==> src/rtl/ps_packet_arbiter.sv <==
// rtl/ps_packet_arbiter.sv - packet-locked round-robin arbiter merging INPUTS streams into one sink
// Optional PS_PACKET_ARBITER_OUTREG_EN adds a two-entry output skid stage (one cycle latency).
module ps_packet_arbiter #(
  parameter int DWIDTH = 8,
  parameter int INPUTS = 4,
  parameter int SWIDTH = $clog2(INPUTS)
) (
  input  logic                     reset,
  input  logic                     clk,
  input  logic [INPUTS*DWIDTH-1:0] i_dat,
  input  logic [INPUTS-1:0]        i_val,
  input  logic [INPUTS-1:0]        i_eop,
  output logic [INPUTS-1:0]        i_rdy,
  output logic [DWIDTH-1:0]        o_dat,
  output logic                     o_val,
  output logic                     o_eop,
  input  logic                     o_rdy,
  output logic [SWIDTH-1:0]        o_sel
);

  typedef enum logic {IDLE = 1'b0, LOCKED = 1'b1} lock_t;

  lock_t             lock_reg, lock_nxt;
  logic [SWIDTH-1:0] sel_reg, sel_nxt;
  logic [SWIDTH-1:0] ptr_reg, ptr_nxt;

  logic [SWIDTH-1:0] scan_gnt;
  logic              scan_hit;
  logic [SWIDTH-1:0] scan_idx;
  int                idx;

  logic [SWIDTH-1:0] gnt;
  logic [DWIDTH-1:0] mux_dat;
  logic              mux_val;
  logic              mux_eop;
  logic [SWIDTH-1:0] mux_sel;
  logic              mux_rdy;
  logic              mux_xfer;
  logic              sink_rdy;
  logic              active;

  function automatic logic [SWIDTH-1:0] wrap_inc(input logic [SWIDTH-1:0] v);
    return (v == SWIDTH'(INPUTS - 1)) ? '0 : v + 1'b1;
  endfunction

  // Scan from the highest offset down so the lowest offset from ptr_reg wins.
  always_comb begin
    scan_gnt = ptr_reg;
    scan_hit = 1'b0;
    idx      = 0;
    scan_idx = '0;
    for (int i = INPUTS - 1; i >= 0; i--) begin
      idx = int'(ptr_reg) + i;
      if (idx >= INPUTS) idx = idx - INPUTS;
      scan_idx = SWIDTH'(idx);
      if (i_val[scan_idx]) begin
        scan_gnt = scan_idx;
        scan_hit = 1'b1;
      end
    end
  end

  // Outputs are forced quiet while reset is held, independent of the clock.
  always_comb begin
    gnt      = (lock_reg == LOCKED) ? sel_reg : scan_gnt;
    active   = reset & ((lock_reg == LOCKED) | scan_hit);
    mux_dat  = i_dat[int'(gnt) * DWIDTH +: DWIDTH];
    mux_val  = reset & i_val[gnt];
    mux_eop  = reset & i_eop[gnt];
    mux_sel  = reset ? gnt : '0;
    mux_rdy  = active & sink_rdy;
    mux_xfer = mux_val & mux_rdy;
    i_rdy    = '0;
    i_rdy[gnt] = mux_rdy;
  end

  always_comb begin
    lock_nxt = lock_reg;
    sel_nxt  = sel_reg;
    ptr_nxt  = ptr_reg;
    if (mux_xfer) begin
      case (lock_reg)
        IDLE: begin
          if (mux_eop) begin
            ptr_nxt = wrap_inc(gnt);
          end else begin
            lock_nxt = LOCKED;
            sel_nxt  = gnt;
          end
        end
        LOCKED: begin
          if (mux_eop) begin
            lock_nxt = IDLE;
            ptr_nxt  = wrap_inc(sel_reg);
          end
        end
        default: lock_nxt = IDLE;
      endcase
    end
  end

  always_ff @(posedge clk or negedge reset) begin
    if (!reset) begin
      lock_reg <= IDLE;
      sel_reg  <= '0;
      ptr_reg  <= '0;
    end else begin
      lock_reg <= lock_nxt;
      sel_reg  <= sel_nxt;
      ptr_reg  <= ptr_nxt;
    end
  end

`ifdef PS_PACKET_ARBITER_OUTREG_EN
  localparam int EW = SWIDTH + DWIDTH + 1;

  logic [1:0]    cnt;
  logic [EW-1:0] ent0, ent1;
  logic [EW-1:0] mux_ent;
  logic          push, pop;

  // Ready toward the mux depends only on occupancy, breaking the o_rdy -> i_rdy path.
  assign sink_rdy = (cnt != 2'd2);
  assign mux_ent  = {mux_sel, mux_eop, mux_dat};
  assign push     = mux_xfer;
  assign pop      = (cnt != 2'd0) & o_rdy;

  always_ff @(posedge clk or negedge reset) begin
    if (!reset) begin
      cnt  <= 2'd0;
      ent0 <= '0;
      ent1 <= '0;
    end else begin
      case ({push, pop})
        2'b10: begin
          if (cnt == 2'd0) ent0 <= mux_ent;
          else             ent1 <= mux_ent;
          cnt <= cnt + 2'd1;
        end
        2'b01: begin
          ent0 <= ent1;
          cnt  <= cnt - 2'd1;
        end
        2'b11: begin
          if (cnt == 2'd1) ent0 <= mux_ent;
          else begin
            ent0 <= ent1;
            ent1 <= mux_ent;
          end
        end
        default: cnt <= cnt;
      endcase
    end
  end

  assign o_val = (cnt != 2'd0);
  assign o_sel = ent0[EW-1 -: SWIDTH];
  assign o_eop = ent0[DWIDTH];
  assign o_dat = ent0[DWIDTH-1:0];
`else
  assign sink_rdy = o_rdy;
  assign o_val    = mux_val;
  assign o_eop    = mux_eop;
  assign o_dat    = mux_dat;
  assign o_sel    = mux_sel;
`endif

endmodule

==> config.mk <==
export PLATFORM = ihp-sg13g2
export DESIGN_NAME = ps_packet_arbiter
export DESIGN_NICKNAME = d
export VERILOG_FILES = /design/src/rtl/ps_packet_arbiter.sv
export SDC_FILE = /design/constraint.sdc
export NUM_CORES = 1
export LEC_CHECK = 0
export ABC_CLOCK_PERIOD_IN_PS = 4300
export BUFFER_PORTS_ARGS = -buffer_cell sg13g2_buf_2
export CORE_MARGIN = 20
export CORE_UTILIZATION = 30
export CTS_CLUSTER_DIAMETER = 80
export DETAILED_ROUTE_END_ITERATION = 12
export PLACE_DENSITY_LB_ADDON = 0.3
export SLEW_MARGIN = 20
export SYNTH_ARGS = -nofsm -noshare
export SYNTH_HDL_FRONTEND = slang
export SYNTH_SLANG_ARGS = --single-unit
==> constraint.sdc <==
create_clock -name clk -period 4.3 [get_ports clk]
set_input_delay 0.645 -clock clk [delete_from_list [all_inputs] [get_ports clk]]
set_output_delay 0.645 -clock clk [all_outputs]
set_load 0.02 [all_outputs]
## Word-level counts from Yosys, hierarchy flattened

Index checks and enable logic that the tools add are counted.

- Bitwise operators: 9
- Magnitude comparators: 10
- Equal/unequal tests: 4
- Shift operators: 1
- Reduce and logical (&&, ||, !) cells: 3
- Divide/modulo/power cells: 0
- $mul: 0
- Add/sub/neg operators: 9
- Multiplexer cells: 34

Operator list:

| cell | count |
|---|---|
| 32-bit by 6-bit variable part select with 8-bit output | 1 |
| 2-bit two-way mux | 14 |
| 2-bit by 3-bit less-than comparator with 1-bit output, second input constant | 5 |
| 1-bit binary-select mux with 2-bit select | 6 |
| 1-bit two-way mux | 12 |
| 3-bit >= comparator, second input constant | 3 |
| 2-bit by 1-bit subtractor with 2-bit output, second input constant | 4 |
| 2-bit by 2-bit adder with 3-bit output, second input constant | 2 |
| 3-bit AND reduction | 2 |
| 1-bit bitwise AND | 5 |
| 2-bit by 1-bit adder with 2-bit output, second input constant | 2 |
| 4-bit bitwise AND | 1 |
| 2-bit equality test, second input constant | 2 |
| 2-bit inequality test, second input constant | 2 |
| 2-bit case mux with 2 select lines | 1 |
| 2-bit by 1-bit adder with 3-bit output, second input constant | 1 |
| 2-bit by 3-bit >= comparator with 1-bit output, second input constant | 1 |
| 1-bit demux with 2-bit select | 1 |
| 2-bit by 1-bit >= comparator with 1-bit output, second input constant | 1 |
| 1-bit inverter | 2 |
| 1-bit logical AND | 1 |
| 1-bit OR | 1 |

- Logic and storage cells: 73
- Bits in registers: 5
- Bits in latches: 0
- Memories: 0
- Bits in writable memories: 0
- Bits of input ports: 43
- Output and inout bits: 16
- ROM bits: 0

## Depth between registers and ports, before layout

Gate-level depths: netlist of the first run.

- Depth in word-level cells: 15
- Mapped depth: 8
- Gate-level depth less buffers: 7

## Worst setup path before layout of the first run

Ideal clock, no wire load.

- Kind: input-to-output
- From: in i_val[3]
- To: out o_dat[4]
- Path slack: 1.960 ns
- Path buffers: 0
- Data required time: 3.655 ns
- Arrival time: 1.695 ns
- Cell stages on the path: 5
- Path through: nand3b_1 nand4_1 and3_1 nor2_1 mux4_1

- Cells in the longest elaborated chain, start to end: 8
- Elaborated cells on any way between the ends: 14
- Classes of those cells: shift: 1; mux: 13

Ends and longest elaborated chain:

| what | line | RTL |
|---|---|---|
| from (decl) | 11 | `input logic [INPUTS-1:0] i_val,` |
| 1-bit binary-select mux with 2-bit select | 56 | `if (i_val[scan_idx]) begin` |
| 1-bit two-way mux (implied by the code) | 56 |  |
| 2-bit two-way mux (3 in series) | 56 |  |
| 2-bit two-way mux * | 56 |  |
| 2-bit two-way mux * | 65 | `gnt = (lock_reg == LOCKED) ? sel_reg : scan_gnt;` |
| 32-bit by 6-bit variable part select with 8-bit output * | 67 | `mux_dat = i_dat[int'(gnt) * DWIDTH +: DWIDTH];` |
| to (decl) | 14 | `output logic [DWIDTH-1:0] o_dat,` |

Mark *: on every way between the ends. The rest lies on a longest branch, timed or not. The select of a mux whose other input is x is not followed.

## Worst setup path after layout of the first run

Same ends and word-level chain as after synthesis.

==> metrics.txt, run 1 <==
outcome finished, final reports clean; Worst Path Max Fanout 8; clk_skew between 0.2 and 0.25 ps; hold path endpoint sel_reg[1]; initial core utilization a little under a third; worst slew pin tran 479 ps; pin count of the biggest net entering global routing 9; Tmin final 2680 ps; routed wl Metal4 23 um; R2R Path End ptr_reg[0]; Most common cell on crit path buf_2; CTS Buf Count 3; vias in the first global route 998; P&R area growth vs syn 40.7%; Hold Path Cell Cnt 1; Tot GR Track Use around 5.3%; Power per Cell Area roughly 300 mW/mm^2; Avg WL per Cell between 20 and 30 um; CTS tree done; worst hold-check path type reg -> reg; WP data arrival 2040 ps; maxcap violations 0; Syn Area/Cell 14.7 um^2; cell leakage power 0.160 uW; Setup TNS 0 ps; GP Congestion 0.640; # Taps 0; drt drc 0; Slew Viols, Final 0; Rel. slew slack roughly 81%; post-synth cell types 26; largest family of logic cells by synthesized area simple AND/OR/NAND/NOR gates; Finish-stage setup viols 0; CP Capture Type primary output; synthesis-stage register bit count 5; Placeable Area 0.00429 mm^2; setup ws final 1620 ps; Compound-Gate Fraction of Synth Area 12.0%; peak supply drop about 1.8 mV; Die ar. 0.0115 mm^2; fillcell total 270; first-pass GRT wire length 6520 um; uppermost layer routed Metal4; Crit Reg-Reg Startpoint ptr_reg[1]; die width about 110 um; nets@finish 198; ys flop type dfrbpq_1; post_cts resized 0; CTS H-tree depth 1; Clock Tree Root buf_2; antenna violations before repair 0; WS Path Type in -> out; Metal2 WL 1890 um; vias per inst ~5.8; first-iteration detailed-routing DRC count 28; remaining antenna violation count after routing 0; Fin. Hold Viols 0; Crit path largest cell delay 380 ps; final WL 4250 um; simple-gate portion of the synthesized area 33.7%; routed vias 894; io pins 59; Worst-path clk slew ~30 ps; IO Port Bufs 58; multiplexer share of the synthesized area a little under a third; Data required, critical path 3650 ps; unrepaired setup endpoints after global routing false; critical path, cell by cell buf_2 > nand3b_1 > nand4_1 > and3_1 > nor2_1 > mux4_1 > buf_2; r2r setup slk 2580 ps; n_diodes 0; CP max stage cell nor2_1; post-synthesis xor/xnor area fraction 1.07%; CP startpoint kind input port; hold path start sel_reg[1]; max-fanout violation count 0; fin crit share 62.4%; sequential element share of the synthesized area 18.1%; clock tree buffer depth 2; Metal3 wire length 2340 um; Die Y 107 um; iteration count of the initial detailed-routing pass 4; Row Count 17; cts-stage hold buffer count 0; post-detail-place hpwl 3670 um; clock latency on the worst-skew pair ~140 ps; cells on worst reg2reg path 8; cell count after synthesis 92; GRT Residual Overflow 0; Post-CTS Setup Inserts 0; mapped cell area 0.00136 mm^2; Yosys warnings 1; Fmax 373 MHz; Place WS 1650 ps; syn_nets 135; Sinks on Clock Net 5; share of cells above drive strength 1 39.6%
[where the power goes]
group	total, uW	switching [uW]	internal (uW)
registers	113	17.9	95.2
clock network	25.8	11.4	14.4
logic	428	209	219
[layer usage]
metal | global-route usage [%] | vias to the layer above
Metal1 | - | 483
Metal2 | 11.0 | 403
Metal3 | 10.3 | 8
Metal4 | 0 | 0
Metal5 | 0 | -
[per-stage QoR]
stage / util (%) / hold slack (ps) / std cells / total power (uW) / area, um^2
after floorplan: - / 300 / 92 / 425 / 1360
after global placement: 43.7 / 319 / 150 / 535 / 1870
after detailed placement: 43.7 / 320 / 150 / 543 / 1870
after CTS: 44.5 / 330 / 154 / 569 / 1910
after global routing: 44.5 / 349 / 154 / 607 / 1910
final: 44.5 / 326 / 154 / 567 / 1910
[synth_stat cells (4+ instances only)]
library cell | number | area (um^2)
nor2b_1 | 6 | 54.4
mux4_1 | 8 | 305
a22oi_1 | 4 | 43.4
mux2_1 | 6 | 109
a221oi_1 | 4 | 58.1
nand2_1 | 7 | 50.8
inv_1 | 6 | 32.7
and2_1 | 6 | 54.4
dfrbpq_1 | 5 | 245
nor3_1 | 6 | 54.4
nor2_1 | 6 | 43.5
[cell type report]
type,count,area [um^2],share of cell area (%)
clock buffers,3,27.2,1.43
inverters,6,32.7,1.71
repair buffers,61,548,28.7
multi-input cells,78,1050,55.0
clock inverters,1,5.44,0.285
flip-flops and latches,5,245,12.8
[worst max-delay path by stage]
stage / from / to / slack [ps]
after global routing: i_val[0] / o_eop / 1490
after global placement: i_val[3] / o_dat[4] / 1640
after floorplan: i_val[3] / o_dat[4] / 1960
after CTS: i_val[3] / o_dat[6] / 1640
final: i_val[3] / o_dat[4] / 1620
after detailed placement: i_val[3] / o_dat[6] / 1650
[cell usage in the layout, fill, tap and decap left out]
cell type	synthesis	routed
a22oi_1	4	4
and4_1	1	1
nor2b_1	6	6
buf_1	2	3
nor3_1	6	6
o21ai_1	3	3
buf_2	0	61
a21oi_1	1	1
nand4_1	2	2
nor2_1	6	6
and2_1	6	6
nand3b_1	3	3
nand2_1	7	7
nand3_1	2	2
or2_1	3	3
xnor2_1	1	1
or4_1	1	1
inv_1	6	7
nand2b_1	3	3
a21o_1	2	2
a221oi_1	4	4
mux2_1	6	6
mux4_1	8	8
or3_1	2	2
and3_1	1	1
dfrbpq_1	5	5
[kinds of logic after synthesis]
family | after synthesis
AO/OA/AOI/OAI | 14
AND/OR/NAND/NOR | 49
buffers and inverters | 9
flip-flops | 5
XOR/XNOR | 1
multiplexers | 14
[worst max-delay path, delay by kind of cell]
family | cells | cell delay [ps]
and+or+nand+nor | 4 | 870
muxes | 1 | 330
buffers and inverters | 2 | 200
(Power assumes the default switching activity.)
==> run 2, diff against run 1 <==
--- a/config.mk
+++ b/config.mk
@@ -5,7 +5,7 @@
 export SDC_FILE = /design/constraint.sdc
 export NUM_CORES = 1
 export LEC_CHECK = 0
-export ABC_CLOCK_PERIOD_IN_PS = 4300
+export ABC_CLOCK_PERIOD_IN_PS = 2400
 export BUFFER_PORTS_ARGS = -buffer_cell sg13g2_buf_2
 export CORE_MARGIN = 20
 export CORE_UTILIZATION = 30
==> constraint.sdc (replaced) <==
create_clock -name clk -period 2.4 [get_ports clk]
set_input_delay 0.36 -clock clk [delete_from_list [all_inputs] [get_ports clk]]
set_output_delay 0.36 -clock clk [all_outputs]
set_load 0.02 [all_outputs]
==> run 2 against run 1 <==
Against the previous run:
- clock skew rose by 4.2 ps
- clock power rose by 83%
- via count fell by 3.4%
- register-to-register slack got worse by 2000 ps
- final area rose by 0.38%
- clock-buffer cell count did not move
- routed wire length fell by 1.1%
- global-route usage barely moved
- core utilization rose by 0.17 points
- sequential cell count did not move
- critical path depth did not move
- sequential share of layout area barely moved
- critical path type unchanged
- largest power group unchanged
==> metrics.txt, run 2 (same netlist as run 1, synthesis figures left out) <==
outcome finished, final reports clean (unchanged); cts-stage hold buffer count 0 (unchanged); peak supply drop 4.10 mV (was 1.82 mV); Worst-path clk slew 40 ps (was 30 ps); share of cells above drive strength 1 39.4% (was 39.6%); CP startpoint kind input port (unchanged); Fmax 473 MHz; CTS tree done (unchanged); die width 107 um (unchanged); # Taps 0 (unchanged); CTS H-tree depth 1 (unchanged); GP Congestion 0.634 (was 0.640); hold path start sel_reg[1] (unchanged); Tot GR Track Use 5.29% (was 5.34%); Most common cell on crit path buf_2 (unchanged); P&R area growth vs syn 41.2% (was 40.7%); Sinks on Clock Net 5 (unchanged); Finished Core Util 44.6% (was 44.5%); post_cts resized 0 (unchanged); most frequent cells in the layout 61 x buf_2, 8 x mux4_1, 7 x inv_1, 7 x nand2_1 (unchanged); Crit Reg-Reg Startpoint ptr_reg[0] (was ptr_reg[1]); max-fanout violation count 0 (unchanged); GRT Residual Overflow 0 (unchanged); first-pass GRT wire length 6500 um (was 6520 um); WP data arrival 1760 ps (was 2040 ps); worst slew pin tran 353 ps (was 479 ps); Die Y 107 um (unchanged); Buf+Inv Stages, Crit Path 2 (unchanged); clk_skew 4.41 ps (was 0.217 ps); n_diodes 0 (unchanged); cells on worst reg2reg path 8 (unchanged); Post-CTS Setup Inserts 0 (unchanged); sequential power share 19.9% (about the same); Placeable Area 0.00429 mm^2 (unchanged); iteration count of the initial detailed-routing pass 4 (unchanged); Setup TNS 0 ps (unchanged); Worst Path Max Fanout 8 (unchanged); drt drc 0 (unchanged); placed cell area 0.00188 mm^2 (was 0.00187 mm^2); fin crit share 88.2%; CTS Buf Count 3 (unchanged); unrepaired setup endpoints after global routing false (unchanged); Tmin final 2120 ps; maxcap violations 0 (unchanged); CP Capture Type primary output (unchanged); Power per Cell Area 531 mW/mm^2 (was 297 mW/mm^2); Finish-stage setup viols 0 (unchanged); most common cell after layout, fill and taps aside buf_2 (unchanged); clock latency on the worst-skew pair 140 ps (about the same); post-detail-place hpwl 3700 um (was 3670 um); Row Count 17 (unchanged); clock group share of total power 4.6% (about the same); vias in the first global route 984 (was 998); Avg WL per Cell 27.1 um (was 27.6 um); CP max stage cell mux4_1 (was nor2_1); Die ar. 0.0115 mm^2 (unchanged); WS Path Type in -> out (unchanged); Rel. slew slack 85.9% (was 80.9%); Metal3 wire length 2290 um (was 2340 um); final WL 4200 um (was 4250 um); Data required, critical path 2040 ps (was 3650 ps); sw frac 41.9% (was 42.0%); routed wl Metal4 44 um (was 23 um); vias per inst 5.57 (was 5.81); R2R Path End ptr_reg[0] (unchanged); Crit path largest cell delay 300 ps (was 380 ps); IO Port Bufs 58 (unchanged); Hold Path Cell Cnt 1 (unchanged); Metal2 WL 1870 um (was 1890 um); Psw 426 uW (was 238 uW); initial core utilization 31.6% (unchanged); share of power burned in combinational logic 75.5% (about the same); hold path endpoint sel_reg[1] (unchanged); cell leakage power 0.158 uW (was 0.160 uW); crit-path leading delay family simple AND/OR/NAND/NOR gates (unchanged); remaining antenna violation count after routing 0 (unchanged); pin count of the biggest net entering global routing 9 (unchanged); antenna violations before repair 0 (unchanged); fillcell total 279 (was 270); post-route cell area 0.00191 mm^2 (about the same); first-iteration detailed-routing DRC count 46 (was 28); internal power 590 uW (was 329 uW); clock tree buffer depth 2 (unchanged); worst hold-check path type reg -> reg (unchanged); Fin. Hold Viols 0 (unchanged); critical path, cell by cell buf_2 > nor2b_1 > o21ai_1 > nand4_1 > nand2_1 > mux4_1 > buf_2 (was buf_2 > nand3b_1 > nand4_1 > and3_1 > nor2_1 > mux4_1 > buf_2); routed vias 864 (was 894); Clock Tree Root buf_2 (unchanged); io pins 59 (unchanged); nets@finish 199 (was 198); r2r setup slk 600 ps (was 2580 ps); Slew Viols, Final 0 (unchanged)
==> run 2: changes by cell type in the layout (fill, tap and decap cells not counted) <==
cell and delta:
buf_1 +1
==> run 2: worst max-delay path by stage <==
stage | from | depth (start not counted) | to
global placement | i_val[3] | 8 | o_dat[1]
CTS | i_val[0] | 7 | o_dat[5]
floorplan | i_val[3] | 5 | o_dat[4]
detailed placement | i_val[0] | 7 | o_dat[5]
finish | i_val[0] | 7 | o_dat[5]
global route | i_val[0] | 7 | o_dat[5]
==> run 2: final cells by class <==
type / count / area, um^2 / share of cell area [%]
Clock buffer: 3 / 27.2 / 1.42
Clock inverter: 1 / 5.44 / 0.284
Inverter: 6 / 32.7 / 1.71
Multi-Input combinational cell: 78 / 1050 / 54.8
Sequential cell: 5 / 245 / 12.8
Timing Repair Buffer: 62 / 555 / 29.0
==> run 2: power groups by stage <==
stage | combinational (uW) | sequential, uW | clock (uW)
2_1_floorplan | 572 | 189 | 0
3_3_place_gp | 759 | 205 | 0
3_5_place_dp | 767 | 204 | 0
4_1_cts | 767 | 203 | 47.7
5_1_grt | 828 | 210 | 52.2
6_report | 767 | 202 | 47.1
==> run 2: through the flow <==
stage	setup slack [ps]	total power [uW]	hold slack (ps)	std cells
after floorplan	630	761	300	92
after global placement	383	964	320	151
after detailed placement	311	971	321	151
after CTS	315	1020	331	155
after global routing	177	1090	360	155
final	284	1020	332	155
==> run 2: layer usage <==
layer | global-route usage [%] | vias up | share of wire [%]
Metal2 | 11.3 | 367 | 45
Metal5 | 0 | - | 0
Metal3 | 9.95 | 12 | 54
Metal4 | 0 | 0 | 1.0
Metal1 | - | 485 | -
==> run 3, diff against run 2 <==
--- a/config.mk
+++ b/config.mk
@@ -5,12 +5,13 @@
 export SDC_FILE = /design/constraint.sdc
 export NUM_CORES = 1
 export LEC_CHECK = 0
-export ABC_CLOCK_PERIOD_IN_PS = 2400
+export ABC_CLOCK_PERIOD_IN_PS = 2300
 export BUFFER_PORTS_ARGS = -buffer_cell sg13g2_buf_2
 export CORE_MARGIN = 20
 export CORE_UTILIZATION = 30
 export CTS_CLUSTER_DIAMETER = 80
 export DETAILED_ROUTE_END_ITERATION = 12
+export GPL_TIMING_DRIVEN = 0
 export PLACE_DENSITY_LB_ADDON = 0.3
 export SLEW_MARGIN = 20
 export SYNTH_ARGS = -nofsm -noshare
==> constraint.sdc (replaced) <==
create_clock -name clk -period 2.3 [get_ports clk]
set_input_delay 0.345 -clock clk [delete_from_list [all_inputs] [get_ports clk]]
set_output_delay 0.345 -clock clk [all_outputs]
set_load 0.02 [all_outputs]
==> run 3 against run 2 <==
Against the previous run:
- power is 6.7% higher
- core utilization is 0.51 points higher
- register-to-register slack worse by 90 ps
- global-route usage is 0.22 points higher
- sequential power is 3% higher
- clock power is 4.5% higher
- routed wire length is 4.3% higher
- clock skew is 2.0 ps lower
- non-clock buffer count is 2 higher
- largest cell class unchanged
- die area stayed put
- worst hold slack better by 13 ps
- first-iteration DRC count is 24% lower
==> metrics.txt, run 3 (same netlist as run 1, synthesis figures left out) <==
Slew Viols, Final 0 (unchanged); final WL 4380 um (was 4200 um); WS Path Type in -> out (unchanged); R2R Path End ptr_reg[0] (unchanged); CP max stage cell nor2_1 (was mux4_1); die width 107 um (unchanged); CP startpoint kind input port (unchanged); Clock Tree Root buf_2 (unchanged); Crit path largest cell delay 380 ps (was 300 ps); n_diodes 0 (unchanged); Setup TNS 0 ps (unchanged); GP Congestion 0.614 (was 0.634); vias in the first global route 972 (was 984); fin crit share 91.4%; Power per Cell Area 560 mW/mm^2 (was 531 mW/mm^2); P&R area growth vs syn 42.8% (was 41.2%); fillcell total 284 (was 279); Rel. slew slack 80.6% (was 85.9%); CTS H-tree depth 1 (unchanged); share of cells above drive strength 1 39.5% (was 39.4%); Sinks on Clock Net 5 (unchanged); placed cell area 0.00190 mm^2 (was 0.00188 mm^2); drt drc 0 (unchanged); cell leakage power 0.155 uW (was 0.158 uW); Avg WL per Cell 27.9 um (was 27.1 um); first-iteration detailed-routing DRC count 35 (was 46); peak supply drop 4.26 mV (was 4.10 mV); Hold Path Cell Cnt 1 (unchanged); Reg area 245 um^2 (unchanged); r2r setup slk 510 ps (was 600 ps); outcome finished, final reports clean (unchanged); Die Y 107 um (unchanged); clock latency on the worst-skew pair 140 ps (about the same); CTS tree done (unchanged); io pins 59 (unchanged); hold path start sel_reg[1] (unchanged); initial core utilization 31.6% (unchanged); Fin. Hold Viols 0 (unchanged); most common cell after layout, fill and taps aside buf_2 (unchanged); post-route cell area 0.00194 mm^2 (was 0.00191 mm^2); cts-stage hold buffer count 0 (unchanged); iteration count of the initial detailed-routing pass 4 (unchanged); Placeable Area 0.00429 mm^2 (unchanged); WP data arrival 1760 ps (about the same); GRT Residual Overflow 0 (unchanged); critical path, cell by cell buf_2 > nand3b_1 > nand4_1 > and3_1 > nor2_1 > mux4_1 > buf_2 (was buf_2 > nor2b_1 > o21ai_1 > nand4_1 > nand2_1 > mux4_1 > buf_2); Worst Path Max Fanout 8 (unchanged); IO Port Bufs 58 (unchanged); clock tree buffer depth 2 (unchanged); nets@finish 201 (was 199); multi-input logic area 0.00105 mm^2 (unchanged); Post-CTS Setup Inserts 0 (unchanged); post_cts resized 0 (unchanged); Most common cell on crit path buf_2 (unchanged); clk_skew 2.42 ps (was 4.41 ps); Die ar. 0.0115 mm^2 (unchanged); most frequent cells in the layout 61 x buf_2, 8 x mux4_1, 7 x inv_1, 7 x nand2_1 (unchanged); antenna violations before repair 0 (unchanged); Row Count 17 (unchanged); Crit Reg-Reg Startpoint ptr_reg[1] (was ptr_reg[0]); Finished Core Util 45.2% (was 44.6%); post-detail-place hpwl 3750 um (was 3700 um); Data required, critical path 1960 ps (was 2040 ps); maxcap violations 0 (unchanged); unrepaired setup endpoints after global routing false (unchanged); CP Capture Type primary output (unchanged); worst hold-check path type reg -> reg (unchanged); routed vias 902 (was 864); Tot GR Track Use 5.51% (was 5.29%); Tmin final between 2000 and 2500 ps; hold path endpoint sel_reg[1] (unchanged); first-pass GRT wire length 6740 um (was 6500 um); pin count of the biggest net entering global routing 9 (unchanged); max-fanout violation count 0 (unchanged); cells on worst reg2reg path 9 (was 8); remaining antenna violation count after routing 0 (unchanged); vias per inst 5.75 (was 5.57); CTS Buf Count 3 (unchanged); Finish-stage setup viols 0 (unchanged); # Taps 0 (unchanged); Worst-path clk slew 40 ps (about the same); worst slew pin tran 487 ps (was 353 ps); overall power 1080 uW (was 1020 uW); Fmax 476 MHz
## run 3: changes by cell type in the layout (fill, tap and decap cells not counted), sizes merged
cell	before	now
buf	65	67
## run 3: how the worst max path moves through the flow
stage / start / endpoint / slack [ps] / depth (start not counted)
after floorplan: i_val[3] / o_dat[4] / 560 / 5
after global placement: i_val[3] / o_dat[4] / 240 / 7
after detailed placement: i_val[3] / o_dat[4] / 190 / 7
after CTS: ptr_reg[1] / o_dat[4] / 180 / 6
after global routing: i_val[0] / o_eop / 30 / 11
final: i_val[3] / o_dat[4] / 200 / 7
## run 3: power by group
part           internal, uW  total (uW)  switching, uW
clock network          26.9        49.2           22.2
logic                   426         826            400
registers               178         209           31.4
total                   631        1080            453
## run 3: area by class of cell
class / count / share of cell area, %
multi-input combinational: 78 / 54.2
timing repair buffer: 61 / 28.3
sequential: 5 / 12.7
inverter: 6 / 1.69
buffer: 3 / 1.50
clock buffer: 3 / 1.41
clock inverter: 1 / 0.281
## run 3: worst max-delay path: cells and delay by family
family                 cells  cell delay (ps)
multiplexers               1              340
buffers and inverters      2              200
AND/OR/NAND/NOR            4              870
## run 3: metal layers
layer | vias to the layer above | track usage, % | wire (um)
Metal1 | 488 | - | -
Metal4 | 0 | 0 | 8
Metal2 | 412 | 12.1 | 2020
Metal5 | - | 0 | 0
Metal3 | 2 | 10.1 | 2360
## run 3: stage by stage
stage | worst slack [ps] | hold slack (ps) | std cells
after floorplan | 560 | 300 | 92
after global placement | 244 | 319 | 150
after detailed placement | 189 | 341 | 153
after CTS | 181 | 351 | 157
after global routing | 29.7 | 359 | 157
final | 198 | 345 | 157
